[src/rtl/pipe_control_path.sv]
// Pipelined RV32I control path: ID decode, ID/EX, EX/MEM, MEM/WB control registers,
// and EX-stage branch/jump resolution from ALU flags.
module pipe_control_path #(
    parameter int unsigned ALUCTL_W    = 3,
    parameter bit          FULL_BRANCH = 1'b1
) (
    input  logic                clk,
    input  logic                rst,
    input  logic [6:0]          op_d,
    input  logic [2:0]          funct3_d,
    input  logic                funct7b5_d,
    input  logic                valid_d,
    input  logic                flush_e,
    input  logic                zero_e,
    input  logic                lt_e,
    input  logic                ltu_e,
    output logic [2:0]          imm_src_d,
    output logic                illegal_d,
    output logic                alu_src_e,
    output logic                alu_srca_e,
    output logic [ALUCTL_W-1:0] alu_control_e,
    output logic [1:0]          pcsrc_e,
    output logic                redirect_e,
    output logic                resultsrc_e0,
    output logic                regwrite_m,
    output logic                memwrite_m,
    output logic                regwrite_w,
    output logic [1:0]          resultsrc_w
);

    localparam logic [6:0] OP_LW    = 7'b0000011;
    localparam logic [6:0] OP_SW    = 7'b0100011;
    localparam logic [6:0] OP_R     = 7'b0110011;
    localparam logic [6:0] OP_I     = 7'b0010011;
    localparam logic [6:0] OP_BR    = 7'b1100011;
    localparam logic [6:0] OP_JAL   = 7'b1101111;
    localparam logic [6:0] OP_JALR  = 7'b1100111;
    localparam logic [6:0] OP_LUI   = 7'b0110111;
    localparam logic [6:0] OP_AUIPC = 7'b0010111;

    // Highest ALU code reachable with a 3-bit control (slt)
    localparam logic [3:0] ALU_MAX_NARROW = 4'd5;

    typedef struct packed {
        logic                regwrite;
        logic [1:0]          resultsrc;
        logic                memwrite;
        logic                jump;
        logic                jalr;
        logic                branch;
        logic                alu_src;
        logic                alu_srca;
        logic [ALUCTL_W-1:0] alu_control;
        logic [2:0]          funct3;
    } idex_t;

    typedef struct packed {
        logic       regwrite;
        logic [1:0] resultsrc;
        logic       memwrite;
    } exmem_t;

    typedef struct packed {
        logic       regwrite;
        logic [1:0] resultsrc;
    } memwb_t;

    idex_t  dec_d;
    idex_t  ex_q;
    exmem_t mem_q;
    memwb_t wb_q;
    logic   bad_d;
    logic   taken_e;
    logic   cond_e;

    // ALU code for R-type / I-type arithmetic; sub only exists in R-type
    function automatic logic [3:0] alu_fn(input logic [2:0] f3, input logic f7b5,
                                          input logic is_r);
        logic [3:0] code;
        case (f3)
            3'b000:  code = (is_r && f7b5) ? 4'd1 : 4'd0;
            3'b001:  code = 4'd7;
            3'b010:  code = 4'd5;
            3'b011:  code = 4'd6;
            3'b100:  code = 4'd4;
            3'b101:  code = f7b5 ? 4'd9 : 4'd8;
            3'b110:  code = 4'd3;
            default: code = 4'd2;
        endcase
        return code;
    endfunction

    // ID decode: control bundle, immediate format and legality
    always_comb begin
        logic [3:0] alu_op;
        dec_d     = '0;
        alu_op    = 4'd0;
        imm_src_d = 3'b000;
        bad_d     = 1'b0;
        case (op_d)
            OP_LW: begin
                dec_d.regwrite  = 1'b1;
                dec_d.resultsrc = 2'b01;
                dec_d.alu_src   = 1'b1;
            end
            OP_SW: begin
                dec_d.memwrite = 1'b1;
                dec_d.alu_src  = 1'b1;
                imm_src_d      = 3'b001;
            end
            OP_R: begin
                dec_d.regwrite = 1'b1;
                alu_op         = alu_fn(funct3_d, funct7b5_d, 1'b1);
            end
            OP_I: begin
                dec_d.regwrite = 1'b1;
                dec_d.alu_src  = 1'b1;
                alu_op         = alu_fn(funct3_d, funct7b5_d, 1'b0);
            end
            OP_BR: begin
                dec_d.branch = 1'b1;
                alu_op       = 4'd1;
                imm_src_d    = 3'b010;
                if (funct3_d[2:1] == 2'b01)
                    bad_d = 1'b1;
                if (!FULL_BRANCH && funct3_d[2])
                    bad_d = 1'b1;
            end
            OP_JAL: begin
                dec_d.regwrite  = 1'b1;
                dec_d.resultsrc = 2'b10;
                dec_d.jump      = 1'b1;
                imm_src_d       = 3'b011;
            end
            OP_JALR: begin
                dec_d.regwrite  = 1'b1;
                dec_d.resultsrc = 2'b10;
                dec_d.jump      = 1'b1;
                dec_d.jalr      = 1'b1;
                dec_d.alu_src   = 1'b1;
            end
            OP_LUI: begin
                dec_d.regwrite  = 1'b1;
                dec_d.resultsrc = 2'b11;
                imm_src_d       = 3'b100;
            end
            OP_AUIPC: begin
                dec_d.regwrite = 1'b1;
                dec_d.alu_src  = 1'b1;
                dec_d.alu_srca = 1'b1;
                imm_src_d      = 3'b100;
            end
            default: bad_d = 1'b1;
        endcase
        if (ALUCTL_W < 4 && alu_op > ALU_MAX_NARROW)
            bad_d = 1'b1;
        dec_d.alu_control = ALUCTL_W'(alu_op);
        dec_d.funct3      = funct3_d;
    end

    assign illegal_d = bad_d;

    // ID/EX register: reset, then flush, then bubble for invalid/illegal, else decode
    always_ff @(posedge clk) begin
        if (rst)
            ex_q <= '0;
        else if (flush_e || !valid_d || bad_d)
            ex_q <= '0;
        else
            ex_q <= dec_d;
    end

    // EX branch condition select and PC source
    always_comb begin
        cond_e = 1'b0;
        case (ex_q.funct3)
            3'b000:  cond_e = zero_e;
            3'b001:  cond_e = !zero_e;
            3'b100:  cond_e = lt_e;
            3'b101:  cond_e = !lt_e;
            3'b110:  cond_e = ltu_e;
            3'b111:  cond_e = !ltu_e;
            default: cond_e = 1'b0;
        endcase
        taken_e = (ex_q.branch & cond_e) | ex_q.jump;
    end

    assign pcsrc_e    = {ex_q.jalr, taken_e};
    assign redirect_e = taken_e;

    // EX/MEM and MEM/WB registers always advance
    always_ff @(posedge clk) begin
        if (rst) begin
            mem_q <= '0;
            wb_q  <= '0;
        end else begin
            mem_q <= '{regwrite: ex_q.regwrite, resultsrc: ex_q.resultsrc,
                       memwrite: ex_q.memwrite};
            wb_q  <= '{regwrite: mem_q.regwrite, resultsrc: mem_q.resultsrc};
        end
    end

    assign alu_src_e     = ex_q.alu_src;
    assign alu_srca_e    = ex_q.alu_srca;
    assign alu_control_e = ex_q.alu_control;
    assign resultsrc_e0  = ex_q.resultsrc[0];
    assign regwrite_m    = mem_q.regwrite;
    assign memwrite_m    = mem_q.memwrite;
    assign regwrite_w    = wb_q.regwrite;
    assign resultsrc_w   = wb_q.resultsrc;

endmodule

[config.mk]
export PLATFORM = ihp-sg13g2
export DESIGN_NAME = pipe_control_path
export DESIGN_NICKNAME = d
export VERILOG_FILES = /design/src/rtl/pipe_control_path.sv
export SDC_FILE = /design/constraint.sdc
export NUM_CORES = 1
export LEC_CHECK = 0
export BUFFER_PORTS_ARGS = -buffer_cell sg13g2_buf_2
export CAP_MARGIN = 30
export CORE_ASPECT_RATIO = 0.6
export CORE_MARGIN = 20
export CORE_UTILIZATION = 30
export CTS_CLUSTER_DIAMETER = 40
export DETAILED_ROUTE_END_ITERATION = 10
export GPL_TIMING_DRIVEN = 0
export PLACE_DENSITY_LB_ADDON = 0.1
export SLEW_MARGIN = 20
export SYNTH_ARGS = -nofsm -noshare
export SYNTH_HDL_FRONTEND = slang
export SYNTH_SLANG_ARGS = --single-unit
export TNS_END_PERCENT = 50
[constraint.sdc]
create_clock -name clk -period 1.8 [get_ports clk]
set_clock_uncertainty 0.15 [all_clocks]
set_input_delay 0.09 -clock clk [delete_from_list [all_inputs] [get_ports clk]]
set_output_delay 0.09 -clock clk [all_outputs]
set_load 0.005 [all_outputs]
==> impl.org, run 1 <==
** Outcome
- The run finished with clean final reports.

** Synthesis
- Seq/Total Area, Yosys :: 52.94%
- The biggest area contributor in the post-synthesis netlist is dfrbpq_1.
- After synthesis, the netlist uses 30 different library cells.
- The cell count after synthesis came out at 115.
- For this run, the number of Yosys warnings is 1.
- Averaged over all synthesized cells, the footprint is 17.70 sq um.
- In this run, synthesis produced a sequential element count of 22.
- Of the post-synthesis cell area, the dominant cell type holds between 50% and 60%.
- By area the synthesized netlist is led by dfrbpq_1 (53%), and3_1 (5.0%), nor2b_1 (4.5%).
- Post-synth design cell area :: 2036 sq um
- In the synthesized netlist the dominant register cell turns out to be dfrbpq_1.

** GRT
- Pin count of the biggest net entering global routing :: 9
- Initial antenna violation count :: 0
- Via count of the first global-routing pass :: roughly 1000
- Global-route wire length before repair :: ~6500 um
- Global-route usage over all layers :: 3.793%
- Global routing finished with a remaining overflow of 0.

** Drt
- DRC violation count after routing :: 0
- Final routed wire length divided by cell count :: 21.41 um
- Routed length on Metal4 :: 43 um
- The detail route stage leaves a number of antenna-violating nets equal to 0.
- Number of design-rule violations left by the first detailed-router iteration :: 51
- The first detailed-routing pass took 4 iterations.
- Metal2 routed wirelength after detailed routing :: 1990 um
- DR vias :: around 960
- The detailed router used layers up to and including Metal4.
- Detailed routing placed a total of about 2000 um of wire on Metal3.
- Summed over all layers, the routed wires come to 4047 um.
- In the routed layout, each cell is associated on average with a via count of 5.101.

** Floorplanning
- The initialized floorplan defines 16 standard-cell rows.
- Area of the die :: 15190 sq um
- The core region is 6416 sq um.
- Number of top-level design ports :: 36
- Initial core utilization :: 31.73%
- For this floorplan the total number of well-tap instances is 0.
- Measured along the x axis, the die boundary spans 146.3 um.
- Die Y :: 103.8 um

** Setup path
- The worst setup path is captured at an output port.
- For the worst setup path, the data arrival time is between 1000 and 1500 ps.
- CP Data Required Time :: 1560 ps
- The worst setup path is launched from an input pin.
- Type of the worst setup path :: input pin to output port
- In this run the worst path has a maximum fanout of 8.

** Pwr
- Power density relative to cell area :: approximately 350 nW/um^2
- After layout, the design draws a total of 946.2 uW.
- The worst-case IR drop observed on VDD is approximately 3.5 mV.
- Summed over all cells, the static leakage comes to ~240 nW.

** Clock tree
- Clock tree from TritonCTS :: done
- CTS placed an instance of buf_4 at the clock tree root.
- For this design, the sink count on the clock tree is 22.
- Number of buffers created by CTS :: 5
- In this run the post-CTS setup repair buffer count came out at 0.
- Clock latency reported for the late side of the worst-skew pair :: 190 ps
- H-tree level count :: 2
- After clock tree synthesis, the clock-pin slew on the worst setup and hold paths is 40 ps.
- Bufs on Longest Clock Path :: 2

** Placement
- Total half-perimeter wirelength after legalization and detailed placement :: 3316 um
- Count of buffers from port buffering :: 34
- Global placement routability congestion :: ~0.51

** Timing
- Static timing analysis puts the maximum clock frequency at 0.5941 GHz.
- Total of endpoints with negative setup slack in the final report :: 0
- Slew at the pin with the worst max-slew slack :: ~260 ps
- Max-slew violations :: 0
- The number of max-fanout violations in the final report is 0.
- Setup_tns :: 0 ps
- Shortest clock period the worst path allows after layout :: ~1700 ps
- After layout, the worst path uses 93.51% of the clock period.
- Slew HR :: between 80% and 90%
- Setup repair after global routing missed its margin :: false
- The number of endpoints with negative hold slack in the final report is 0.

** Layout
- The repair_antennas step left the layout with diodes totalling 0.
- Cells fill a little over two fifths of the core in the end.
- Layout Area Growth over Synthesis :: 34.67%
- Layout cell share with drive strength beyond 1 :: a little under a quarter
- Fillcell total :: 410
- Final net count :: ~210

** Job
- Maxcap violations :: 0

** Worst hold path
- Worst hold path class :: input pin to register
final timing paths:
path                                     startpoint                       to  slack [ps]  depth (start not counted)
worst max-delay path                        op_d[6]                illegal_d         120                         10
worst min-delay path                        op_d[4]  resultsrc_e0$_SDFF_PP0_          30                          4
worst max register to register  ex_q[11]$_SDFF_PP0_    memwrite_m$_SDFF_PP0_        1250                          1
worst min register to register  ex_q[14]$_SDFF_PP0_    regwrite_m$_SDFF_PP0_         110                          1
power breakdown:
part / internal [mW] / switching, mW / total, mW
combinational: 0.0350 / 0.0413 / 0.0763
sequential: 0.660 / 0.000150 / 0.660
clock: 0.106 / 0.104 / 0.210
through the flow:
stage	setup WS, ps	cell area, sq um	std cells	hold WS (ps)
after CTS	55.74	2740	189	30.65
after global placement	497.9	2497	170	100.5
after floorplan	734.8	2188	136	-7.221
after global routing	22.61	2742	189	28.02
after detailed placement	260.2	2526	174	92.96
final	116.9	2742	189	34.04
cell usage after synthesis, types with 5 or more instances:
master     n
dfrbpq_1  22
nor2b_1   10
and3_1     8
nor2_1     8
nand2_1    7
buf_1      6
nor3_1     5
repair_timing:
item / in CTS / in global routing
setup endpoints to repair: 0 / 6
gates resized for setup: 0 / 1
endpoints found under the hold margin: 12 / 0
hold buffers: 8 / 0
area by class of cell:
class	count	area (sq um)	share of cell area (%)
repair buffers	46	469.9	17.14
multi-input cells	80	847.3	30.91
clock inverters	2	10.89	0.3971
flip-flops and latches	22	1078	39.31
tie cells	22	159.7	5.824
inverters	4	21.77	0.7942
plain buffers	8	81.65	2.978
clock buffers	5	72.58	2.647
per-layer routing:
| metal | track usage (%) | up-vias |
|---|---|---|
| Metal1 | - | 546 |
| Metal2 | 8.511 | 404 |
| Metal3 | 6.848 | 14 |
| Metal4 | 0 | 0 |
| Metal5 | 0 | - |
cell usage in the layout (no fill, tap or decap), types with 3 or more instances in the layout:
| cell | count |
|---|---|
| dlygate4sd3_1 | 8 |
| a221oi_1 | 4 |
| o21ai_1 | 3 |
| buf_1 | 9 |
| a21o_1 | 4 |
| a21oi_1 | 4 |
| buf_4 | 6 |
| nand3_1 | 3 |
| nor3_1 | 5 |
| nor2_1 | 8 |
| and2_1 | 4 |
| nand2_1 | 7 |
| and3_1 | 8 |
| and4_1 | 4 |
| tiehi | 22 |
| dfrbpq_1 | 22 |
| nor2b_1 | 10 |
| buf_2 | 35 |
| inv_1 | 6 |
flip-flops by register name (all words and copies together), names as in the netlist, 2 cells and up:
name and cells:
alu_control_e 3, ex_q 8, resultsrc_w 2, mem_q 2
critical path, cell delays in order:
cell and delay, ps:
dlygate4sd3_1 350, buf_2 80, buf_2 110, nand3_1 140
nor2_1 150, nand3b_1 120, buf_1 90, buf_1 150
nand2_1 80, buf_2 90
kinds of logic (layout without fill, tap and decap cells):
| logic type | after synthesis | in the layout | synth area share, % |
|---|---|---|---|
| compound gates | 15 | 15 | 8.467 |
| xor+xnor | 3 | 3 | 2.139 |
| buf+inv | 12 | 65 | 5.080 |
| flops | 22 | 22 | 52.94 |
| mux | 1 | 1 | 0.8913 |
| other cells | 1 | 22 | 0.3565 |
| simple gates | 61 | 61 | 30.12 |
No activity file was read; power rests on OpenSTA's default activity.
==> run 2: changes to the inputs <==
--- a/config.mk
+++ b/config.mk
@@ -5,7 +5,7 @@
 export SDC_FILE = /design/constraint.sdc
 export NUM_CORES = 1
 export LEC_CHECK = 0
-export BUFFER_PORTS_ARGS = -buffer_cell sg13g2_buf_2
+export BUFFER_PORTS_ARGS = -buffer_cell sg13g2_buf_1
 export CAP_MARGIN = 30
 export CORE_ASPECT_RATIO = 0.6
 export CORE_MARGIN = 20
==> run 2 against run 1 <==
  * Sequential power barely moved
  * Utilization fell by 0.96 points
  * Via count is 0.73% higher
  * Routed wire length down 3.2%
  * Combinational power shrank 6.9%
  * Critical path depth unchanged
  * Setup slack improved by 71 ps
  * Total power decreased by 0.58%
  * Maximum frequency up 4.4%
  * Register-to-register slack barely moved
  * Critical path type unchanged
==> impl.org, run 2 (synthesis gave the netlist of run 1 again) <==
** Pwr
- Power density relative to cell area :: about 350 nW/um^2
- LEAKAGE :: about 240 nW
- Worst IR Drop VDD :: ~2.4 mV
- Post-layout total power :: approximately 940 uW

** Floorplanning
- Number of top-level design ports :: 36
- In this run the standard cell core region covers 6416 sq um.
- The floorplan has 16 rows.
- The die covers 15190 sq um.
- Count of inserted tapcells :: 0
- Die extent in x :: 146.3 um
- Die Y :: 103.8 um
- Initial core utilization :: 31.73%

** GRT
- Entering global routing, the biggest net connects 9 pins.
- Across every metal layer, demand over resource in global routing totals 3.899%.
- The initial antenna violation count was 0.
- The via count of the first global-routing pass is 1046.
- For this run the aggregate overflow at the end of global routing stands at 0.
- Global-route wire length before repair :: 6588 um

** Outcome
- Run status :: complete, no violations

** Worst hold path
- Worst min-delay path startpoint :: funct3_d[2]
- For hold timing, the worst endpoint is ex_q[2]$_SDFF_PP0_.
- Worst hold path class :: input pin to register
- Along the worst hold path, the cell count comes to 2.

** Setup path
- Cells traversed along the worst timing path :: dlygate4sd3_1 > buf_1 > buf_2 > nand3_1 > nor2_1 > nand3b_1 > buf_1 > buf_2 > nand2_1 > buf_1
- The slowest stage of the critical path belongs to the cell dlygate4sd3_1.
- Type of the worst setup path :: input pin to output port
- In this run the critical register-to-register path is captured at regwrite_w$_SDFF_PP0_.
- Kind of cell with the highest combined delay on the critical path :: buffers and inverters
- Element type at the critical path end :: output port
- Along the worst path, the maximum fanout reaches 8.
- Counting cells, the worst reg-to-reg path comes to 1.
- Setup slack on the worst reg-to-reg path comes out at 1250 ps.
- Bufs and invs on worst path :: 6
- Critical Path Most Common Cell :: buf_1
- Data arrives at the worst endpoint at 1370 ps.
- For this run, the slowest stage of the critical path takes 340 ps.
- Data on the critical path is required at its endpoint by 1560 ps.
- Worst R2R Start :: regwrite_m$_SDFF_PP0_
- Critical path launch point type :: input pin

** Drt
- Routed length on Metal4 :: 36 um
- Detailed routing inserted a total of between 900 and 1000 vias.
- Detailed-route wire length :: 3916 um
- Using the TritonRoute via totals, the vias-per-cell ratio works out to ~5.
- Metal2 routed wirelength after detailed routing :: approximately 1800 um
- Final antenna-violating net count :: 0
- Total Metal3 wirelength after detailed routing :: between 2000 and 2500 um
- Final routed wire length divided by cell count :: 20.61 um
- In the routed design, unresolved DRC markers number 0.
- First drt pass iteration count :: 4
- Number of design-rule violations left by the first detailed-router iteration :: 44

** Placement
- Port buffering added 34 buffers.
- Global placement routability congestion :: 0.5121
- Total half-perimeter wirelength after legalization and detailed placement :: about 3300 um

** Layout
- Counting the fill cells in the layout gives 407.
- Ant. Diodes :: 0
- The register with the most flip-flops in the final layout is ex_q.
- Cells with a size suffix above 1 make up ~6.3% of the layout.
- The library cells used most frequently in the layout, excluding fill and tap cells, are buf_1 (44), dfrbpq_1 (22), tiehi (22).
- Most common cell after layout, fill and taps aside :: buf_1
- Final net count :: approximately 210
- Layout Area Growth over Synthesis :: 31.64%
- The register with the most flip-flops in the layout has 8 of them.

** Timing
- Pins over their fanout limit :: 0
- For the pin with the worst max-slew slack, the measured transition is 233.9 ps.
- In this run the tightest slew margin relative to its limit is 90.67%.
- The total count of max-transition violations in the final report came to 0.
- Setup repair after global routing missed its margin :: false
- Setup violations remaining at the end of the flow were counted as 0.
- Shortest clock period the worst path allows after layout :: 1612 ps
- The number of endpoints with negative hold slack in the final report was 0.
- Max Freq :: between 0.6 and 0.7 GHz
- In the final timing run, aggregate negative setup slack is 0 ps.
- Dividing the final minimum period by the clock period gives 89.56%.

** Job
- Across the run, the number of max-cap violations was 0.

** Clock tree
- Number of buffers created by CTS :: 5
- Num Clock Sinks :: 22
- The H-tree was split into 2 levels.
- Bufs on Longest Clock Path :: 2
- CTS placed an instance of buf_4 at the clock tree root.
- TritonCTS built the clock tree.
- The clock reaches the later pin of the worst-skew pair after about 190 ps.
- After clock tree synthesis, the clock-pin slew on the worst setup and hold paths is roughly 40 ps.
==> run 2: area by class of cell <==
type,count,area [sq um],share of cell area (%)
clock buffer,5,72.58,2.708
timing repair buffer,47,408.2,15.23
clock inverter,2,10.89,0.4062
buffer,8,81.65,3.047
multi-input combinational,80,847.3,31.62
inverter,4,21.77,0.8125
tie,22,159.7,5.958
sequential,22,1078,40.22
==> run 2: worst max path at each step <==
stage | cells after the start | startpoint | slack (ps) | to
final | 10 | op_d[6] | 190 | illegal_d
after global routing | 10 | op_d[6] | 30 | illegal_d
after CTS | 9 | op_d[6] | 50 | alu_control_e[0]$_SDFF_PP0_
after detailed placement | 8 | op_d[6] | 210 | resultsrc_e0$_SDFF_PP0_
after global placement | 6 | op_d[3] | 440 | resultsrc_e0$_SDFF_PP0_
after floorplan | 6 | op_d[4] | 730 | resultsrc_e0$_SDFF_PP0_
==> run 2: repair_timing <==
action                                 in CTS  in global routing
hold buffers                                7                  0
setup endpoints to repair                   0                  9
gates resized for setup                     0                  2
setup buffers                               0                  2
endpoints found under the hold margin      11                  0
==> run 2: layer usage <==
metal   global-route usage (%)  vias to the layer above  part of all wire [%]
Metal1                       -                      551                     -
Metal2                   8.728                      409                    47
Metal3                   7.056                        9                    52
Metal4                       0                        2                  0.92
Metal5                       0                        -                  0.15
==> run 2: per-stage QoR <==
| stage | hold slack (ps) | cell area (sq um) | worst slack, ps | std cells | utilization [%] |
|---|---|---|---|---|---|
| after floorplan | -7.221 | 2188 | 734.8 | 136 | - |
| after global placement | 100.5 | 2435 | 435.7 | 170 | 37.95 |
| after detailed placement | 100.5 | 2464 | 209.5 | 174 | 38.41 |
| after CTS | 1.080 | 2662 | 48.53 | 188 | 41.49 |
| after global routing | 18.91 | 2680 | 29.58 | 190 | 41.77 |
| final | 8.409 | 2680 | 187.8 | 190 | 41.77 |
==> run 2: report_power, final <==
part | internal, mW | switching (mW) | total [mW]
sequential | 0.660 | 0.000148 | 0.660
combinational | 0.0304 | 0.0405 | 0.0710
clock | 0.106 | 0.104 | 0.209
==> run 3: changes to the inputs <==
==> constraint.sdc (replaced) <==
create_clock -name clk -period 1.8 [get_ports clk]
set_clock_uncertainty 0.15 [all_clocks]
set_input_delay 0.36 -clock clk [delete_from_list [all_inputs] [get_ports clk]]
set_output_delay 0.36 -clock clk [all_outputs]
set_load 0.005 [all_outputs]
==> run 3 against run 2 <==
  * Routed wire length increased by 1.9%
  * Critical path type unchanged
  * Register-to-register slack is essentially flat
  * Critical path depth shrank 2
  * Setup slack got worse by 110 ps
==> impl.org, run 3 (synthesis gave the netlist of run 1 again) <==
** Outcome
- The run finished with clean final reports.

** Clock tree
- Quantity of hold-fixing buffers added after cts :: 0
- Number of buffers created by CTS :: 5
- H-tree level count :: 2
- TritonCTS built the clock tree.
- Bufs on Longest Clock Path :: 2
- Clock tree synthesis selected as its root buffer the cell buf_4.
- For this design, the sink count on the clock tree is 22.
- After clock tree synthesis, the clock-pin slew on the worst setup and hold paths is 40 ps.
- Clock latency reported for the late side of the worst-skew pair :: 190 ps

** Floorplanning
- The die covers 15190 sq um.
- Measured along the y axis, the die boundary spans 103.8 um.
- Initial core utilization :: about a third
- The design received a total of 0 well taps at floorplan.
- Std-Cell Core Area :: 6416 sq um
- The die is 146.3 um wide.
- Row generation in the floorplan step produced 16 rows.
- Number of top-level design ports :: 36

** Timing
- In this run the tightest slew margin relative to its limit is about nine tenths.
- The total count of max-transition violations in the final report came to 0.
- The worst path needs 1721 ps of the cycle, external delays included.
- Setup violations remaining at the end of the flow were counted as 0.
- The worst path uses 95.60% of the clock period.
- At the pin with the least slew margin, the transition time is 287.8 ps.
- The number of endpoints with negative hold slack in the final report is 0.
- Final worst-path setup slack :: 79.21 ps
- Static timing analysis puts the maximum clock frequency at between 0.5 and 0.6 GHz.
- Pins over their fanout limit :: 0

** GRT
- Initial antenna violation count :: 0
- Pin count of the biggest net entering global routing :: 9
- Global-route wire length before repair :: 6530 um
- Grt total ovfl :: 0
- Via count of the first global-routing pass :: approximately 1000
- Global routing consumed, over all layers together, 3.899% of the routing resources.

** Setup path
- Worst EP arrival :: 1210 ps
- Maximum fanout encountered on the critical timing path :: 8
- STA puts the critical path data required time at 1290 ps.
- STA classifies the critical path startpoint as an input pin.
- Element type at the critical path end :: output port
- The critical path is of the input pin to output port type.

** Drt
- Dividing the detail-routed wire length by the instance count gives between 20 and 25 um.
- Via-to-Cell Ratio :: 5.196
- In the final routing, the length of wire on Metal2 measures 1887 um.
- Routed length on Metal4 :: 40 um
- DR vias :: ~960
- Number of design-rule violations left by the first detailed-router iteration :: 76
- DRC violation count after routing :: 0
- The pre-antenna-repair detailed-routing pass consisted of 4 iterations.
- Once detail routing completed, the nets flagged for antenna violations numbered 0.
- The highest layer touched by signal routing is Metal4.
- After detailed routing, the total wire length is ~4000 um.
- Total Metal3 wirelength after detailed routing :: 2062 um

** Pwr
- Summed over all nets, the switching power comes to 145.7 uW.
- The internal portion of the total power is 792.7 uW.
- Reg power frac :: 70.3%
- Combinational logic is responsible for 7.3% of the overall power.
- Summed over all cells, the static leakage comes to ~250 nW.
- The clock network is responsible for ~22% of the overall power.
- Summing internal, switching and leakage power gives about 940 uW.
- For this design the ratio of total power to cell area is 362.3 nW/um^2.
- Switching share of power :: between 15 and 20%
- Worst IR Drop VDD :: 2.396 mV

** Placement
- Global placement routability congestion :: 0.5121
- In this run the tool buffered the top-level ports with 34 buffer cells.
- Instance area after placement :: 2464 sq um
- Number of placed cells counting well taps :: 174
- Summed over all nets, the half-perimeter wirelength after detailed placement is 3275 um.
- Worst Setup Slack post-DPL :: -105.1 ps

** Layout
- Largest Register :: ex_q
- The repair_antennas step left the layout with diodes totalling 0.
- Final design area excluding fillers :: about 2600 sq um
- Final standard cell count with taps included and fillers excluded :: 184
- Most common cell after layout, fill and taps aside :: buf_1
- Most used cells in the layout excluding fill and tap cells :: buf_1 (44), dfrbpq_1 (22), tiehi (22)
- Layout cell share with drive strength beyond 1 :: between 8 and 9%
- Fillcell total :: 417
- Max FFs per register :: 8
- Layout Area Growth over Synthesis :: 27.27%
- In the final design database the tool counted 202 nets.

** Worst hold path
- In this run the worst hold path is classified as register to register.

** Job
- Max-cap violations in this run came to 0.
run 3: layout make-up:
class | count | area, sq um | share of cell area, %
tie cells | 22 | 159.7 | 6.162
inverters | 4 | 23.59 | 0.9104
clock buffers | 5 | 72.58 | 2.801
plain buffers | 7 | 74.39 | 2.871
repair buffers | 42 | 321.1 | 12.39
clock inverters | 2 | 10.89 | 0.4202
flip-flops and latches | 22 | 1078 | 41.60
multi-input cells | 80 | 851.0 | 32.84
run 3: metrics by stage:
stage	utilization (%)	hold WS (ps)	setup TNS (ps)
after CTS	39.82	114.3	0
after floorplan	-	93.16	0
after global routing	40.38	128.5	-14.17
after global placement	37.95	100.5	0
after detailed placement	38.41	100.5	-329.6
final	40.38	110.7	0
run 3: critical path, stage by stage:
cell and delay [ps]:
buf_1 70, buf_4 120, nand3_1 160, nor2_2 100
nand3b_1 130, buf_4 140, nand2_1 50, buf_1 80
run 3: worst paths after layout:
check / depth (start not counted) / from / endpoint / slack (ps)
hold / removal: 1 / ex_q[14]$_SDFF_PP0_ / regwrite_m$_SDFF_PP0_ / 110
setup / recovery: 8 / op_d[6] / illegal_d / 80
hold reg to reg: 1 / ex_q[14]$_SDFF_PP0_ / regwrite_m$_SDFF_PP0_ / 110
setup reg to reg: 1 / regwrite_m$_SDFF_PP0_ / regwrite_w$_SDFF_PP0_ / 1250
run 3: power by group through the flow:
stage | Sequential [mW] | Combinational [mW] | Clock, mW
final | 0.660 | 0.0682 | 0.210
after global routing | 0.659 | 0.0776 | 0.244
after CTS | 0.660 | 0.0638 | 0.223
after detailed placement | 0.669 | 0.0626 | 0
after global placement | 0.669 | 0.0599 | 0
after floorplan | 0.669 | 0.0363 | 0
run 3: repair_timing:
action,4_1_cts,5_1_grt
setup buffers,0,4
setup endpoints to repair,1,1
resized for setup,3,4
pin swaps,0,2
run 3: per-layer routing:
metal	vias up	global-route usage [%]
Metal1	538	-
Metal2	406	8.852
Metal3	12	6.963
Metal4	0	0
Metal5	-	0
